**config.mk**
```make
export PLATFORM = ihp-sg13g2
export DESIGN_NAME = rd_ctrl_sync
export DESIGN_NICKNAME = d
export VERILOG_FILES = /design/src/rtl/rd_ctrl_pkg.sv /design/src/rtl/rd_ctrl_sync_sync_chain.sv /design/src/rtl/rd_ctrl_sync.sv
export SDC_FILE = /design/constraint.sdc
export NUM_CORES = 1
export LEC_CHECK = 0
export ABC_CLOCK_PERIOD_IN_PS = 1520
export BUFFER_PORTS_ARGS = -buffer_cell sg13g2_buf_2
export CORE_MARGIN = 18
export CORE_UTILIZATION = 40
export CTS_BUF_LIST = sg13g2_buf_2 sg13g2_buf_4 sg13g2_buf_8
export DETAILED_ROUTE_END_ITERATION = 6
export PLACE_DENSITY = 0.6
export SLEW_MARGIN = 0
export SYNTH_ARGS = -nofsm -noshare
export SYNTH_HDL_FRONTEND = slang
export SYNTH_SLANG_ARGS = --single-unit
```
**constraint.sdc**
```tcl
create_clock -name rd_clk_i -period 1.52 [get_ports rd_clk_i]
set_input_delay 0.456 -clock rd_clk_i [delete_from_list [all_inputs] [get_ports rd_clk_i]]
set_output_delay 0.456 -clock rd_clk_i [all_outputs]
set_load 0.02 [all_outputs]
```
**src/rtl/rd_ctrl_pkg.sv**
```systemverilog
// Shared helpers for the FIFO read controller: Gray/binary conversion and
// elaboration-time legality checks for the controller parameters.
package rd_ctrl_pkg;

  localparam int unsigned MaxWidth = 32;

  // Upper bits of narrower operands are zero-extended, so the loop is width-agnostic.
  function automatic logic [MaxWidth-1:0] bin2gray(input logic [MaxWidth-1:0] bin);
    return bin ^ (bin >> 1);
  endfunction

  function automatic logic [MaxWidth-1:0] gray2bin(input logic [MaxWidth-1:0] gray);
    logic [MaxWidth-1:0] bin;
    bin = gray;
    for (int i = MaxWidth - 2; i >= 0; i--) begin
      bin[i] = bin[i+1] ^ gray[i];
    end
    return bin;
  endfunction

  // A single flop gives no metastability protection; 0 means already synchronous.
  function automatic bit sync_stages_legal(input int unsigned stages);
    return stages != 1;
  endfunction

  function automatic bit aempty_thr_legal(input int unsigned thr, input int unsigned awidth);
    return thr <= (32'd1 << awidth);
  endfunction

endpackage

```
**src/rtl/rd_ctrl_sync_sync_chain.sv**
```systemverilog
// Multi-flop synchroniser with asynchronous active-low clear; pure wire when STAGES is 0.
module sync_chain #(
  parameter int unsigned WIDTH  = 4,
  parameter int unsigned STAGES = 2
) (
  input  logic             clk_i,
  input  logic             aclr_n_i,
  input  logic [WIDTH-1:0] d_i,
  output logic [WIDTH-1:0] q_o
);

  if (STAGES == 0) begin : g_bypass
    logic unused_clk_rst;
    assign unused_clk_rst = clk_i ^ aclr_n_i;
    assign q_o = d_i;
  end else begin : g_flops
    logic [WIDTH-1:0] stage_q [STAGES];

    always_ff @(posedge clk_i or negedge aclr_n_i) begin
      if (!aclr_n_i) begin
        for (int i = 0; i < int'(STAGES); i++) stage_q[i] <= '0;
      end else begin
        stage_q[0] <= d_i;
        for (int i = 1; i < int'(STAGES); i++) stage_q[i] <= stage_q[i-1];
      end
    end

    assign q_o = stage_q[STAGES-1];
  end

endmodule

```
**src/rtl/rd_ctrl_sync.sv**
```systemverilog
// Read-domain controller of a dual-clock FIFO: read pointer, write-pointer
// synchroniser, registered empty/almost-empty/count/underflow flags.
module rd_ctrl_sync
  import rd_ctrl_pkg::*;
#(
  parameter int unsigned AWIDTH      = 3,
  parameter int unsigned SYNC_STAGES = 2,
  parameter int unsigned AEMPTY_THR  = 1
) (
  input  logic              rd_clk_i,
  input  logic              aclr_n_i,
  input  logic              rd_req_i,
  input  logic [AWIDTH:0]   wr_pntr_gray_i,
  output logic [AWIDTH-1:0] rd_addr_o,
  output logic              rd_ram_en_o,
  output logic [AWIDTH:0]   rd_pntr_gray_o,
  output logic              rd_empty_o,
  output logic              rd_almost_empty_o,
  output logic [AWIDTH:0]   rd_usedw_o,
  output logic              rd_underflow_o
);

  localparam int unsigned PW = AWIDTH + 1;
  localparam logic [PW-1:0] AemptyThr = PW'(AEMPTY_THR);

  if (!sync_stages_legal(SYNC_STAGES)) begin : g_bad_sync_stages
    $error("rd_ctrl_sync: SYNC_STAGES must be 0 or >= 2");
  end
  if (!aempty_thr_legal(AEMPTY_THR, AWIDTH)) begin : g_bad_aempty_thr
    $error("rd_ctrl_sync: AEMPTY_THR must not exceed 2**AWIDTH");
  end

  logic [PW-1:0] wr_gray_s, wr_bin_s;
  logic [PW-1:0] rd_bin_q, rd_bin_d;
  logic [PW-1:0] rd_gray_q, rd_gray_d;
  logic [PW-1:0] usedw_q, usedw_d;
  logic          empty_q, empty_d;
  logic          aempty_q, aempty_d;
  logic          uflow_q, uflow_d;
  logic          rd_ack;

  sync_chain #(
    .WIDTH  (PW),
    .STAGES (SYNC_STAGES)
  ) u_wr_sync (
    .clk_i    (rd_clk_i),
    .aclr_n_i (aclr_n_i),
    .d_i      (wr_pntr_gray_i),
    .q_o      (wr_gray_s)
  );

  always_comb begin
    wr_bin_s  = PW'(gray2bin(MaxWidth'(wr_gray_s)));
    rd_ack    = rd_req_i & ~empty_q;
    rd_bin_d  = rd_bin_q + {{AWIDTH{1'b0}}, rd_ack};
    rd_gray_d = PW'(bin2gray(MaxWidth'(rd_bin_d)));
    empty_d   = (rd_gray_d == wr_gray_s);
    // PW-bit difference keeps a completely full FIFO (2**AWIDTH) distinct from empty.
    usedw_d   = wr_bin_s - rd_bin_d;
    aempty_d  = (usedw_d <= AemptyThr);
    uflow_d   = rd_req_i & empty_q;
  end

  always_ff @(posedge rd_clk_i or negedge aclr_n_i) begin
    if (!aclr_n_i) begin
      rd_bin_q  <= '0;
      rd_gray_q <= '0;
      usedw_q   <= '0;
      empty_q   <= 1'b1;
      aempty_q  <= 1'b1;
      uflow_q   <= 1'b0;
    end else begin
      rd_bin_q  <= rd_bin_d;
      rd_gray_q <= rd_gray_d;
      usedw_q   <= usedw_d;
      empty_q   <= empty_d;
      aempty_q  <= aempty_d;
      uflow_q   <= uflow_d;
    end
  end

  assign rd_addr_o         = rd_bin_q[AWIDTH-1:0];
  assign rd_ram_en_o       = rd_ack;
  assign rd_pntr_gray_o    = rd_gray_q;
  assign rd_empty_o        = empty_q;
  assign rd_almost_empty_o = aempty_q;
  assign rd_usedw_o        = usedw_q;
  assign rd_underflow_o    = uflow_q;

endmodule

```
**ihp-sg13g2_excerpts/config.mk**
```make
# Excerpt of ihp-sg13g2/config.mk
# A value set with ?= is a default, which the design's own settings replace.
export DONT_USE_CELLS += \
sg13g2_lgcp_1 \
sg13g2_sighold \
sg13g2_slgcp_1 \
sg13g2_dfrbp_2
export IO_PLACER_V ?= Metal2
export IO_PLACER_H ?= Metal3
export MIN_ROUTING_LAYER    ?= Metal2
export MAX_ROUTING_LAYER    ?= Metal5
```
**ihp-sg13g2_excerpts/tech.lef**
```lef
# Excerpt of ihp-sg13g2/lef/sg13g2_tech.lef
LAYER Metal2
  TYPE ROUTING ;
  DIRECTION VERTICAL ;
  PITCH 0.48 ;
  WIDTH 0.20 ;
END Metal2
LAYER Metal3
  TYPE ROUTING ;
  DIRECTION HORIZONTAL ;
  PITCH 0.42 ;
  WIDTH 0.20 ;
END Metal3
LAYER Metal4
  TYPE ROUTING ;
  DIRECTION VERTICAL ;
  PITCH 0.48 ;
  WIDTH 0.20 ;
END Metal4
LAYER Metal5
  TYPE ROUTING ;
  DIRECTION HORIZONTAL ;
  PITCH 0.42 ;
  WIDTH 0.20 ;
END Metal5
# Excerpt of ihp-sg13g2/lef/sg13g2_stdcell.lef
SITE CoreSite
  CLASS CORE ;
  SIZE 0.48 BY 3.78 ;
END CoreSite
```
**ihp-sg13g2_excerpts/setRC.tcl**
```tcl
# Excerpt of ihp-sg13g2/setRC.tcl
# kohm/um and pF/um, for estimates until the routed wires are extracted.
set_layer_rc -layer Metal2 -resistance 2.53519E-03 -capacitance 1.69121E-04
set_layer_rc -layer Metal3 -resistance 1.54329E-03 -capacitance 1.82832E-04
set_layer_rc -layer Metal4 -resistance 6.31424E-04 -capacitance 1.66454E-04
set_layer_rc -layer Metal5 -resistance 6.84051E-04 -capacitance 8.57431E-05
set_wire_rc -signal -resistance 2.07259E-03 -capacitance 1.73072E-04
set_wire_rc -clock -resistance 2.48603E-03 -capacitance 1.44812E-04
```
**ihp-sg13g2_excerpts/cells.lib**
```liberty
/* Excerpt of the cell library that the flow read, with its values unchanged. It holds, for a
   selection of cell families, the type with the most total area after synthesis of the first run.
   Some cells of the worst setup path after synthesis of the first run are included. Delay tables
   are given for some arcs of that path. Everything else is left out. */
/* ihp-sg13g2/lib/sg13g2_stdcell_typ_1p20V_25C.lib */
library (sg13g2_stdcell_typ_1p20V_25C) {
  delay_model : table_lookup;
  capacitive_load_unit (1,pf);
  leakage_power_unit : "1pW";
  time_unit : "1ns";
  voltage_unit : "1V";
  nom_temperature : 25;
  nom_voltage : 1.2;
  operating_conditions (sg13g2_stdcell_typ_1p20V_25C) {
    process : 1;
    temperature : 25;
    voltage : 1.2;
  }
  lu_table_template (TIMING_DELAY_7x7ds1) {
    variable_1 : input_net_transition;
    variable_2 : total_output_net_capacitance;
  }
  cell (sg13g2_and3_1) {
    area : 12.7008;
    pin (X) {
      direction : "output";
      function : "(A*B*C)";
      max_capacitance : 0.3;
      timing () {
        related_pin : "C";
        timing_sense : positive_unate;
        timing_type : combinational;
        cell_fall (TIMING_DELAY_7x7ds1) {
          index_1 ("0.0186, 0.0966, 0.174, 0.3294, 0.6408, 1.263, 2.5074");
          index_2 ("0.001, 0.0234, 0.039, 0.0648, 0.108, 0.18, 0.3");
          values ( \
            "0.0691248, 0.127808, 0.163167, 0.220994, 0.317289, 0.477243, 0.743771", \
            "0.107598, 0.167, 0.202496, 0.260353, 0.356611, 0.516647, 0.782975", \
            "0.133672, 0.194448, 0.230026, 0.287952, 0.384342, 0.544417, 0.810937", \
            "0.171955, 0.236009, 0.271603, 0.329525, 0.425936, 0.586035, 0.852555", \
            "0.224921, 0.29634, 0.33174, 0.389874, 0.486123, 0.646142, 0.912649", \
            "0.289271, 0.372907, 0.411, 0.468294, 0.564599, 0.724253, 0.990121", \
            "0.369636, 0.471019, 0.512221, 0.572568, 0.667637, 0.828499, 1.09372" \
          );
        }
      }
    }
    pin (A) {
      direction : "input";
      capacitance : 0.00253572;
    }
    pin (B) {
      direction : "input";
      capacitance : 0.00251441;
    }
    pin (C) {
      direction : "input";
      capacitance : 0.00252248;
    }
  }
  cell (sg13g2_dfrbpq_1) {
    area : 48.9888;
    cell_leakage_power : 510.516;
    pin (Q) {
      direction : "output";
      function : "IQ";
      max_capacitance : 0.3;
    }
    pin (CLK) {
      direction : "input";
      capacitance : 0.00276968;
    }
    pin (D) {
      direction : "input";
      capacitance : 0.00141962;
    }
    pin (RESET_B) {
      direction : "input";
      capacitance : 0.00508666;
    }
    ff (IQ,IQN) {
      clear : "RESET_B'";
      clocked_on : "CLK";
      next_state : "D";
    }
  }
  cell (sg13g2_nand4_1) {
    area : 10.8864;
    pin (Y) {
      direction : "output";
      function : "!(A*B*C*D)";
      max_capacitance : 0.3;
      timing () {
        related_pin : "A";
        timing_sense : negative_unate;
        timing_type : combinational;
        cell_fall (TIMING_DELAY_7x7ds1) {
          index_1 ("0.0186, 0.0966, 0.174, 0.3294, 0.6408, 1.263, 2.5074");
          index_2 ("0.001, 0.0234, 0.039, 0.0648, 0.108, 0.18, 0.3");
          values ( \
            "0.0571422, 0.23621, 0.358715, 0.560983, 0.899797, 1.46363, 2.40448", \
            "0.0832838, 0.269501, 0.392465, 0.595222, 0.934148, 1.49842, 2.43911", \
            "0.101703, 0.302745, 0.426483, 0.629321, 0.968394, 1.53301, 2.47339", \
            "0.128065, 0.362824, 0.492718, 0.69756, 1.03638, 1.60097, 2.54196", \
            "0.166688, 0.458366, 0.607765, 0.829731, 1.17673, 1.74079, 2.68016", \
            "0.222943, 0.598115, 0.783269, 1.04512, 1.43144, 2.02012, 2.9652", \
            "0.306275, 0.798252, 1.03454, 1.36326, 1.83016, 2.50546, 3.51282" \
          );
        }
      }
    }
    pin (A) {
      direction : "input";
      capacitance : 0.00287103;
    }
    pin (B) {
      direction : "input";
      capacitance : 0.00301034;
    }
    pin (C) {
      direction : "input";
      capacitance : 0.00302907;
    }
    pin (D) {
      direction : "input";
      capacitance : 0.00299934;
    }
  }
  cell (sg13g2_o21ai_1) {
    area : 9.072;
    cell_leakage_power : 126.64;
    pin (Y) {
      direction : "output";
      function : "!((A1+A2)*B1)";
      max_capacitance : 0.3;
    }
    pin (A1) {
      direction : "input";
      capacitance : 0.00337155;
    }
    pin (A2) {
      direction : "input";
      capacitance : 0.0033406;
    }
    pin (B1) {
      direction : "input";
      capacitance : 0.00320963;
    }
  }
  cell (sg13g2_xnor2_1) {
    area : 14.5152;
    cell_leakage_power : 194.767;
    pin (Y) {
      direction : "output";
      function : "!(A^B)";
      max_capacitance : 0.3;
      timing () {
        related_pin : "B";
        timing_sense : non_unate;
        timing_type : combinational;
        cell_rise (TIMING_DELAY_7x7ds1) {
          index_1 ("0.0186, 0.0966, 0.174, 0.3294, 0.6408, 1.263, 2.5074");
          index_2 ("0.001, 0.0234, 0.039, 0.0648, 0.108, 0.18, 0.3");
          values ( \
            "0.04714, 0.18021, 0.270233, 0.418857, 0.667403, 1.08137, 1.77114", \
            "0.0754391, 0.216223, 0.306536, 0.455278, 0.70431, 1.11826, 1.80917", \
            "0.0931871, 0.250497, 0.341779, 0.490536, 0.739384, 1.15429, 1.84316", \
            "0.117208, 0.310498, 0.410206, 0.56315, 0.812356, 1.22616, 1.91621", \
            "0.149833, 0.402467, 0.524303, 0.697577, 0.959387, 1.37655, 2.06584", \
            "0.191337, 0.52849, 0.685582, 0.903255, 1.20989, 1.66133, 2.36013", \
            "0.243792, 0.692733, 0.905899, 1.19166, 1.58563, 2.13011, 2.91259" \
          );
        }
      }
    }
    pin (A) {
      direction : "input";
      capacitance : 0.00562179;
    }
    pin (B) {
      direction : "input";
      capacitance : 0.00508831;
    }
  }
}
```
Use of the excerpt's cells after synthesis of the first run
Cells by type
  dfrbpq_1: count 22, area of all instances 1077.8 sq um
  xnor2_1: count 16, area of all instances 232.2 sq um
  o21ai_1: count 9, area of all instances 81.6 sq um
  nand4_1: count 2, area of all instances 21.8 sq um
  and3_1: count 1, area of all instances 12.7 sq um
  types not in the excerpt (24): count 66, area of all instances 671.2 sq um
  all cells: count 116, area of all instances 2097.3 sq um

Slew, load and delay along the worst setup path after synthesis of the first run
No wires, ideal clock.
Start of the path
  kind: input to register
  arrival at the input port: 0.4560 ns
Arcs
  nand2_2: timing arc A->Y, edges rise->fall, slew at the input 0.0000 ns, output load 0.0426 pF, arc delay 0.1098 ns
  inv_8: timing arc A->Y, edges fall->rise, slew at the input 0.1368 ns, output load 0.0540 pF, arc delay 0.0651 ns
  xnor2_1: timing arc B->Y, edges rise->rise, slew at the input 0.0537 ns, output load 0.0201 pF, arc delay 0.1764 ns
  inv_2: timing arc A->Y, edges rise->fall, slew at the input 0.1990 ns, output load 0.0098 pF, arc delay 0.0668 ns
  and3_1: timing arc C->X, edges fall->fall, slew at the input 0.0492 ns, output load 0.0060 pF, arc delay 0.0974 ns
  o21ai_1: timing arc A2->Y, edges fall->rise, slew at the input 0.0318 ns, output load 0.0029 pF, arc delay 0.0769 ns
  nand4_1: timing arc A->Y, edges rise->fall, slew at the input 0.0846 ns, output load 0.0056 pF, arc delay 0.1172 ns
  xnor2_1: timing arc A->Y, edges fall->fall, slew at the input 0.1067 ns, output load 0.0059 pF, arc delay 0.1312 ns
  o21ai_1: timing arc B1->Y, edges fall->rise, slew at the input 0.0619 ns, output load 0.0014 pF, arc delay 0.0410 ns
End of the path
  arrival time: 1.3378 ns
  data required time: 1.3931 ns
  setup slack: 0.0553 ns

==> impl_results.md, run 1 <==
- Core area: ~4900 µm²
- Resize count post-CTS: 0
- Data required time of the critical path: about 1.1 ns
- Clock tree skew after final layout: roughly 0.0045 ns
- Vertical die dimension: about 110 µm
- Starting Density: 0.428
- Number of levels the H-tree was split into: 2
- Clk pin slew, worst setup/hold paths: around 0.040 ns
- Yosys cell types: 29
- Number of endpoints with negative hold slack in the final report: 0
- Number of nets in the layout: 170
- Worst R2R End: rd_almost_empty_o$_DFF_PN1_
- Count of non-filler cells in the finished layout: around 160
- Combinational Power Share: 0.416
- Max Fanout on Critical Path: 5
- Cell area after synthesis: about 2100 µm²
- Total GRT Usage: 0.0457
- Total Neg Setup Slack: 0 ns
- CTS Buffer Depth: 2
- Share of total power in sequential cells: 0.478
- Setup violations, final: 0
- Antenna cells: 0
- Signal arrival time at the worst endpoint: 1.00 ns
- Total power divided by cell area: about 950 nW/µm²
- Internal reg-to-reg setup slack: approximately 0.18 ns
- Launch instance of the worst register-to-register path: rd_empty_o$_DFF_PN1_
- Leakage power total: around 160 nW
- Clock sink total: 22
- Flop and latch count out of synthesis: 22
- RD Place Congestion: 0.473
- Critical path startpoint category: primary input
- Via/cell ratio: around 5.8
- Vias: around 950
- Pin count of the biggest net entering global routing: 9
- Tap cells: 0
- Internal Dissipation: between 1.5 and 2 mW
- Area of the multi-input gates: 914 µm²
- Router iterations before antenna repair: 4
- Setup repair after global routing missed its margin: false
- Hold Path End: u_wr_sync.q_o[2]$_DFF_PN0_
- Residual DRC count: 0
- Per-cell routed wire length: roughly 22 µm
- Wire length after detailed routing: approximately 3.6 mm
- DP Cell Count: ~160
- Via count of the first global-routing pass: ~1000
- Fill cells: between 200 and 300
- Post-synthesis average cell area: around 18 µm²
- Cell depth of the worst hold path: 0
- DRC violation total after the first TritonRoute iteration: between 70 and 80
- Clk Tree Root Cell: buf_4
- Peak clock frequency supported by timing: just under 700 MHz
- Register area: roughly 1100 µm²
- Die Outline Area: 11800 µm²
- Kind of capture point of the worst setup path: primary output
- Worst hold path startpoint: u_wr_sync.g_flops.stage_q[6]$_DFF_PN0_
- Total count of max-transition violations in the final report: 0
- Count of standard-cell rows: 18
- Gate Count Post-Synth: 116
- Post-CTS setup buffer count: 0
- Min-Delay Path Class: reg -> reg
- I/O pin count: 22
- Die span in x: ~110 µm
- Transition time of the tightest slew-check pin: around 0.33 ns
- Shortest period the worst path allows: roughly 1.5 ns
- Peak ir drop on the vdd network: between 8 and 9 mV
- Number of max-cap violations: 0
- Portion of the post-synthesis area used by sequential elements: 0.514
- Worst r2r path cells: 9
- Initial antenna violation count: 0
- Wire length of the first global-routing pass: between 5 and 6 mm
- Synthesized net count: between 100 and 150
- Number of buffers inserted for hold repair after clock tree synthesis: 0
- Cts bufs inserted: 5
- Number of nets still failing antenna checks after routing: 0
- CTS tree: built
- Remaining Overflow, GRT: 0
- Final critical-path share of the clock period: 0.961
- Share of total power in the clock network: 0.105
- Category of the critical setup timing path: in -> out
- Layout cell share with drive strength beyond 1: 0.196
- Switching pwr: 0.752 mW
- Buffers added on ports: 21
- Run status: finished, final reports clean
- Post-detailed-placement half-perimeter wirelength: approximately 2.8 mm
- Yosys warning count: 1
- Area added between synthesis and finish: 19.4%
- Share of total power consumed by net switching: 0.316
- Clk Latency, worst-skew pair: 0.19 ns
- Pins over their fanout limit: 0
- Slew HR: 0.867
-- registers in the layout, indices dropped and copies added (netlist names) --
signal                     count
rd_usedw_o                     4
rd_pntr_gray_o                 3
rd_underflow_o                 1
rd_almost_empty_o              1
rd_bin_q                       4
u_wr_sync.q_o                  4
rd_empty_o                     1
u_wr_sync.g_flops.stage_q      4
-- final cells by class --
| cell class | instances | area share |
|---|---|---|
| inverter | 8 | 0.0232 |
| clock buffer | 5 | 0.0290 |
| clock inverter | 2 | 0.00435 |
| multi-input combinational | 81 | 0.365 |
| sequential | 22 | 0.430 |
| timing repair buffer | 45 | 0.148 |
-- through the flow --
stage / worst slack [ns] / hold WS (ns) / util / total power [mW] / cell area [µm²]
6_report: 0.0590 / 0.195 / 0.511 / 2.38 / 2500
5_1_grt: 0.0161 / 0.200 / 0.511 / 2.54 / 2500
3_3_place_gp: -0.0245 / 0.184 / 0.494 / 2.13 / 2420
4_1_cts: 0.0587 / 0.196 / 0.511 / 2.40 / 2500
3_5_place_dp: -0.0455 / 0.184 / 0.494 / 2.14 / 2420
2_1_floorplan: 0.0553 / 0.184 / - / 1.79 / 2100
-- metal layers --
| layer | up-vias | track usage | share of wire | wire length, µm |
|---|---|---|---|---|
| Metal3 | 14 | 0.0689 | 0.44 | 1580 |
| Metal1 | 512 | - | - | - |
| Metal4 | 0 | 0 | 0.015 | 55 |
| Metal5 | - | 0 | 0 | 0 |
| Metal2 | 420 | 0.121 | 0.54 | 1960 |
-- worst max path at each step --
| stage | cells after the start | endpoint | start | slack [ns] |
|---|---|---|---|---|
| 2_1_floorplan | 9 | rd_almost_empty_o$_DFF_PN1_ | rd_req_i | 0.06 |
| 3_3_place_gp | 8 | rd_almost_empty_o$_DFF_PN1_ | rd_req_i | -0.02 |
| 3_5_place_dp | 10 | rd_almost_empty_o$_DFF_PN1_ | rd_req_i | -0.05 |
| 4_1_cts | 6 | rd_ram_en_o | rd_req_i | 0.06 |
| 5_1_grt | 6 | rd_ram_en_o | rd_req_i | 0.02 |
| 6_report | 6 | rd_ram_en_o | rd_req_i | 0.06 |
-- layout by cell type, fill, tap and decap left out --
| cell | n |
|---|---|
| nand4_1 | 2 |
| or3_1 | 1 |
| inv_1 | 8 |
| inv_2 | 1 |
| a22oi_1 | 4 |
| nor4_1 | 2 |
| inv_8 | 1 |
| nand3_1 | 2 |
| nand3b_1 | 2 |
| nand2_1 | 5 |
| a21o_1 | 1 |
| nor2_1 | 11 |
| mux2_1 | 1 |
| nand2_2 | 1 |
| buf_4 | 5 |
| nand2b_1 | 1 |
| o21ai_1 | 9 |
| a221oi_1 | 4 |
| xnor2_1 | 16 |
| a21oi_1 | 5 |
| buf_1 | 21 |
| mux4_1 | 1 |
| nor3_1 | 3 |
| buf_2 | 24 |
| nor2b_1 | 4 |
| and3_1 | 1 |
| xor2_1 | 4 |
| dfrbpq_1 | 22 |
| and4_1 | 1 |
-- power groups by stage --
stage | registers, mW | clock network, mW | logic [mW]
after floorplan | 1.20 | 0 | 0.592
after global placement | 1.15 | 0 | 0.983
after detailed placement | 1.15 | 0 | 0.993
after CTS | 1.14 | 0.263 | 1.00
after global routing | 1.16 | 0.285 | 1.10
final | 1.14 | 0.251 | 0.989
-- logic make-up (layout without fill, tap and decap cells) --
kind of cell	after synthesis	count (layout)	share of synthesized area
simple gates	36	36	0.156
xor+xnor	20	20	0.138
mux	2	2	0.0268
flops	22	22	0.514
buf+inv	13	60	0.0502
compound gates	23	23	0.115
-- synthesized netlist by cell type --
master,n,area [µm²]
buf_4,1,14.5
nand3_1,2,18.1
mux2_1,1,18.1
and3_1,1,12.7
inv_2,1,7.26
and4_1,1,14.5
inv_1,6,32.7
nand2b_1,1,9.07
dfrbpq_1,22,1080
inv_8,1,18.1
or3_1,1,12.7
mux4_1,1,38.1
buf_2,2,18.1
a21oi_1,5,45.4
a221oi_1,4,58.1
buf_1,2,14.5
nor3_1,3,27.2
xnor2_1,16,232
xor2_1,4,58.1
nor2b_1,4,36.3
nor4_1,2,21.8
nor2_1,11,79.8
nand3b_1,2,25.4
o21ai_1,9,81.6
nand2_1,5,36.3
nand2_2,1,10.9
nand4_1,2,21.8
a22oi_1,4,43.4
a21o_1,1,12.7
-- worst max-delay path, stage by stage --
cell and delay (ns):
buf_2 0.07, nand2_2 0.09, inv_8 0.04, buf_1 0.08
buf_1 0.13, buf_2 0.13
No activity file was read; power rests on OpenSTA's default activity.
==> run 2: changes to the inputs <==
ABC_AREA = 1   (was unset)
PLACE_DENSITY = 0.63   (was 0.6)
==> run 2 against run 1 <==
Final cell count decreased by 22%. Sequential power is 7% lower. Critical endpoint is now rd_almost_empty_o$_DFF_PN1_. Setup slack improved by 0.093 ns.
==> impl_results.md, run 2 <==
- Leading cell types in the layout, fill and taps excluded: buf_2 (26), dfrbpq_1 (22), nand2_1 (19), inv_1 (15), buf_1 (12)
- Transition time of the tightest slew-check pin: approximately 0.2 ns
- Resize count post-CTS: 0
- Number of nets still failing antenna checks after routing: 0
- Remaining Overflow, GRT: 0
- Synthesized net count: 94
- Pin count of the biggest net entering global routing: 9
- Launch instance of the worst register-to-register path: rd_empty_o$_DFF_PN1_
- Cell Chain, Critical Path: buf_2 > nand2_2 > inv_4 > nand3_1 > nand2b_1 > nand2_1 > xnor2_1 > nand2_1 > nand3_1 > nand2_1 > a21oi_1
- Vias: 597
- Data required time of the critical path: 1.59 ns
- Pre-CTS setup slack: -0.0498 ns
- Hold Worst Slack: between 0.2 and 0.25 ns
- Layout cell share with drive strength beyond 1: 0.228
- Peak clock frequency supported by timing: ~730 MHz
- Clock tree skew after final layout: slightly below 0.008 ns
- Setup violations, final: 0
- Worst hold path startpoint: u_wr_sync.g_flops.stage_q[5]$_DFF_PN0_
- RD Place Congestion: approximately 0.47
- Cell with the most instances after synthesis: dfrbpq_1
- Gate Count Post-Synth: 87
- Pins over their fanout limit: 0
- Total placed instance area: 1940 µm²
- CTS Buffer Depth: 2
- Top cells by instance count after synthesis: dfrbpq_1 (22), nand2_1 (19), inv_1 (13)
- Core area: 3860 µm²
- Cell types with the largest area share after synthesis: dfrbpq_1 (65%), xnor2_1 (8.7%), nand2_1 (8.3%)
- Antenna cells: 0
- CTS tree: built
- Peak ir drop on the vdd network: approximately 4.5 mV
- Area added between synthesis and finish: 20.1%
- Clk Latency, worst-skew pair: about 0.19 ns
- Post-route cell area: around 2000 µm²
- Flop and latch count out of synthesis: 22
- Yosys warning count: 1
- Cell area after synthesis: between 1500 and 2000 µm²
- Total count of max-transition violations in the final report: 0
- Stage delay of the slowest cell on the critical path: roughly 0.15 ns
- Dominant cell type by area after synthesis: dfrbpq_1
- Portion of the post-synthesis area used by sequential elements: 0.648
- Min-Delay Path Class: reg -> reg
- DRC violation total after the first TritonRoute iteration: 26
- Via/cell ratio: 4.70
- Most common cell after layout, fill and taps aside: buf_2
- Router iterations before antenna repair: 4
- Max Fanout on Critical Path: 4
- Yosys cell types: 12
- Fill cells: around 230
- Count of non-filler cells in the finished layout: roughly 130
- Starting Density: 0.430
- Category of the critical setup timing path: in -> reg
- Die Outline Area: 10100 µm²
- Cts bufs inserted: 5
- Die span in x: between 100 and 150 µm
- Wire length after detailed routing: 2.32 mm
- Register area: between 1000 and 1500 µm²
- Area of the multi-input gates: slightly above 500 µm²
- Wire length of the first global-routing pass: about 3.8 mm
- Clock sink total: 22
- Number of buffers inserted for hold repair after clock tree synthesis: 0
- Critical path startpoint category: primary input
- Total Neg Setup Slack: 0 ns
- Count of standard-cell rows: 16
- Kind of capture point of the worst setup path: flip-flop
- I/O pin count: 22
- Slew HR: 0.918
- Final worst setup slack: around 0.15 ns
- Number of levels the H-tree was split into: 2
- Buffers added on ports: 21
- Clk Tree Root Cell: buf_2
- Per-cell routed wire length: between 15 and 20 µm
- Clk pin slew, worst setup/hold paths: around 0.06 ns
- Number of endpoints with negative hold slack in the final report: 0
- Post-CTS setup buffer count: 0
- Post-detailed-placement half-perimeter wirelength: slightly below 2 mm
- Residual DRC count: 0
- Via count of the first global-routing pass: ~610
- Run status: finished, final reports clean
- Fraction of post-synthesis cell area in the top cell type by area: 0.648
- Initial antenna violation count: 0
- Total GRT Usage: 0.0371
- Number of max-cap violations: 0
- Shortest period the worst path allows: around 1.4 ns
- Vertical die dimension: 100 µm
- Cell with the largest stage delay on the worst path: nand2b_1
- Post-synthesis average cell area: between 15 and 20 µm²
- Setup repair after global routing missed its margin: false
- Final critical-path share of the clock period: 0.900
- Leakage power total: 126 nW
- Tap cells: 0
- Number of nets in the layout: roughly 130
- Signal arrival time at the worst endpoint: around 1.4 ns
- Total power divided by cell area: 970 nW/µm²
- DP Cell Count: 120
- Most common flop cell mapped by yosys: dfrbpq_1
- Critical path launch point: rd_req_i
- Most frequent cell on the critical path: nand2_1
-- run 2: cell count changes after synthesis, moves of 5 or more --
cell,delta
nand2_1,+14
o21ai_1,-9
nor2_1,-8
inv_1,+7
xnor2_1,-6
nand3_1,+5
-- run 2: kinds of logic after synthesis --
logic type	count (synthesis)	share of synthesized area
buffers and inverters	14	0.0491
and+or+nand+nor	35	0.169
AOI/OAI and AO/OA	2	0.0109
DFF	22	0.648
xor gates and xnor gates	14	0.122
-- run 2: worst paths after layout --
path	to	slack, ns	cells after the start
max in group asynchronous	rd_pntr_gray_o[0]$_DFF_PN0_	0.77	2
setup / recovery	rd_almost_empty_o$_DFF_PN1_	0.15	11
hold reg to reg	u_wr_sync.q_o[1]$_DFF_PN0_	0.20	0
setup reg to reg	rd_almost_empty_o$_DFF_PN1_	0.25	10
min in group asynchronous	u_wr_sync.g_flops.stage_q[7]$_DFF_PN0_	0.47	1
hold / removal	u_wr_sync.q_o[1]$_DFF_PN0_	0.20	0
-- run 2: worst max-delay path: cells and delay by family --
| family | cells | cell delay [ns] |
|---|---|---|
| simple gates | 7 | 0.68 |
| xor+xnor | 1 | 0.13 |
| buf+inv | 2 | 0.09 |
| compound gates | 1 | 0.07 |
-- run 2: area by class of cell --
| cell class | count | share of cell area |
|---|---|---|
| Sequential cell | 22 | 0.540 |
| Multi-Input combinational cell | 51 | 0.252 |
| Timing Repair Buffer | 33 | 0.139 |
| Inverter | 14 | 0.0409 |
| Clock buffer | 5 | 0.0227 |
| Clock inverter | 2 | 0.00545 |
-- run 2: layer usage --
layer   GRT usage  vias to the layer above  part of all wire  routed length [µm]
Metal5          0                        -                 0                   0
Metal4          0                        0            0.0035                   8
Metal3     0.0520                        4              0.39                 913
Metal2      0.103                      236              0.60                1400
Metal1          -                      357                 -                   -
-- run 2: stage by stage --
| stage | total power, mW | utilization |
|---|---|---|
| floorplan | 1.52 | - |
| global placement | 1.78 | 0.502 |
| detailed placement | 1.78 | 0.502 |
| CTS | 1.97 | 0.517 |
| global route | 2.06 | 0.517 |
| finish | 1.94 | 0.517 |
-- run 2: power breakdown --
part | internal (mW) | switching (mW) | total [mW]
registers | 1.01 | 0.0447 | 1.06
logic | 0.299 | 0.393 | 0.692
clock network | 0.0696 | 0.115 | 0.184
total | 1.38 | 0.552 | 1.94
==> run 3: changes to the inputs <==
==> constraint.sdc (replaced) <==
create_clock -name rd_clk_i -period 1.52 [get_ports rd_clk_i]
set_input_delay 0.076 -clock rd_clk_i [delete_from_list [all_inputs] [get_ports rd_clk_i]]
set_output_delay 0.076 -clock rd_clk_i [all_outputs]
set_load 0.02 [all_outputs]
==> run 3 against run 2 <==
Clock-buffer cell count unchanged. Final cell count down 3.9%. Non-clock buffer count decreased by 5. Critical endpoint unchanged.
==> impl_results.md, run 3 (same netlist as run 2, synthesis figures left out) <==
- Clk Latency, worst-skew pair: ~0.19 ns
- Most common cell after layout, fill and taps aside: buf_2
- Total Neg Setup Slack: 0 ns
- Share of total power consumed by net switching: 0.290
- Internal Dissipation: between 1 and 1.5 mW
- Run status: finished, final reports clean
- Setup violations, final: 0
- I/O pin count: 22
- Fill cells: around 230
- Min-Delay Path Class: in -> reg
- Post-route cell area: 2000 µm²
- Wire length after detailed routing: around 2.4 mm
- Router iterations before antenna repair: 4
- Post-detailed-placement half-perimeter wirelength: a little under 2 mm
- Combinational Power Share: 0.347
- Switching pwr: around 0.55 mW
- DRC violation total after the first TritonRoute iteration: 26
- Die Outline Area: a little over 10000 µm²
- Metal3 Resource Use GR: 0.0528
- Tap cells: 0
- Total routed wire length on the Metal2 layer: between 1 and 1.5 mm
- Data required time of the critical path: between 1.5 and 2 ns
- CTS tree: built
- Critical path startpoint category: flip-flop
- Signal arrival time at the worst endpoint: approximately 1.4 ns
- Die span in x: between 100 and 150 µm
- Amount of wire on Metal3 after detailed routing: 985 µm
- Total placed instance area: approximately 1900 µm²
- Share of total power in sequential cells: 0.555
- Metal4 demand-to-capacity share in global routing: 0
- Slew HR: 0.907
- Number of nets still failing antenna checks after routing: 0
- Total GRT Usage: 0.0400
- Number of max-cap violations: 0
- Shortest period the worst path allows: roughly 1.3 ns
- Total power divided by cell area: between 900 and 1000 nW/µm²
- Remaining Overflow, GRT: 0
- Register area: between 1000 and 1500 µm²
- Clock sink total: 22
- Clock tree skew after final layout: approximately 0.0074 ns
- Core area: approximately 3900 µm²
- Starting Density: 0.430
- Pins over their fanout limit: 0
- Max Fanout on Critical Path: 4
- Vertical die dimension: between 100 and 150 µm
- Number of endpoints with negative hold slack in the final report: 0
- RD Place Congestion: 0.473
- Initial antenna violation count: 0
- Transition time of the tightest slew-check pin: roughly 0.23 ns
- Area added between synthesis and finish: 20.1%
- Number of levels the H-tree was split into: 2
- Clk pin slew, worst setup/hold paths: ~0.06 ns
- Clk Tree Root Cell: buf_2
- Cts bufs inserted: 5
- Via/cell ratio: 5.02
- Category of the critical setup timing path: reg -> reg
- Count of standard-cell rows: 16
- Per-cell routed wire length: between 15 and 20 µm
- Metal4 wirelength from detailed routing: roughly 24 µm
- Layout cell share with drive strength beyond 1: 0.238
- Total count of max-transition violations in the final report: 0
- Residual DRC count: 0
- Pin count of the biggest net entering global routing: 9
- Via count of the first global-routing pass: 657
- Leading cell types in the layout, fill and taps excluded: buf_2 (26), dfrbpq_1 (22), nand2_1 (19), inv_1 (15), xnor2_1 (10)
- Share of total power in the clock network: 0.097
- Wire length of the first global-routing pass: around 4.1 mm
- Area of the multi-input gates: between 500 and 600 µm²
- Antenna cells: 0
- CTS Buffer Depth: 2
- Peak clock frequency supported by timing: between 700 and 800 MHz
- Gr busiest metal: Metal2
- Leakage power total: 125 nW
- Buffers added on ports: 21
- Setup repair after global routing missed its margin: false
- Final critical-path share of the clock period: 0.875
- Kind of capture point of the worst setup path: flip-flop
- Metal2 track demand over resource: 0.115
- Number of nets in the layout: approximately 130
- Resize count post-CTS: 0
- Peak ir drop on the vdd network: 6.48 mV
- Vias: 613
## run 3: area by class of cell
class	instances	share of cell area
clock buffers	5	0.0227
multi-input cells	51	0.252
flip-flops and latches	22	0.540
inverters	14	0.0409
clock inverters	2	0.00545
repair buffers	28	0.139
## run 3: per-stage QoR
stage	hold slack, ns	util	power [mW]	setup WS [ns]	std cells
6_report	0.0455	0.517	1.91	0.190	122
5_1_grt	0.0107	0.517	2.04	0.0713	122
4_1_cts	0.0360	0.517	1.93	0.180	122
3_5_place_dp	0.168	0.485	1.74	0.204	111
2_1_floorplan	0.108	-	1.52	0.393	87
3_3_place_gp	0.168	0.485	1.73	0.272	111
## run 3: power groups by stage
stage	Sequential [mW]	Combinational, mW	Clock [mW]
floorplan	1.15	0.367	0
global placement	1.07	0.658	0
detailed placement	1.07	0.668	0
CTS	1.06	0.677	0.195
global route	1.07	0.743	0.220
finish	1.06	0.663	0.186
## run 3: final timing paths
| check | from | end | slack, ns | cells past startpoint |
|---|---|---|---|---|
| max | rd_empty_o$_DFF_PN1_ | rd_almost_empty_o$_DFF_PN1_ | 0.19 | 11 |
| min | rd_req_i | rd_underflow_o$_DFF_PN0_ | 0.05 | 2 |
| max reg2reg | rd_empty_o$_DFF_PN1_ | rd_almost_empty_o$_DFF_PN1_ | 0.19 | 11 |
| min reg2reg | u_wr_sync.g_flops.stage_q[4]$_DFF_PN0_ | u_wr_sync.q_o[0]$_DFF_PN0_ | 0.20 | 0 |
| max in group asynchronous | aclr_n_i | rd_bin_q[3]$_DFF_PN0_ | 1.03 | 3 |
| min in group asynchronous | aclr_n_i | u_wr_sync.g_flops.stage_q[4]$_DFF_PN0_ | 0.09 | 1 |
## run 3: layer usage
metal,vias up,share of wire
Metal5,-,0
Metal4,0,0.0098
Metal3,4,0.40
Metal2,262,0.59
Metal1,347,-
## run 3: worst max-delay path, stage by stage, from the launching register on
cell and delay, ns:
dfrbpq_1 0.22, nand2_2 0.09, inv_4 0.04, nand3_1 0.13
nand2b_1 0.15, nand2_1 0.11, xnor2_1 0.14, nand2_1 0.10
nand2_1 0.05, nand2_1 0.05, nand2_1 0.07, a21oi_1 0.06
## run 3: what timing repair did
action / CTS / global route
setup buffers: 0 / 0
hold buffers: 4 / 0
endpoints found under the hold margin: 4 / 0
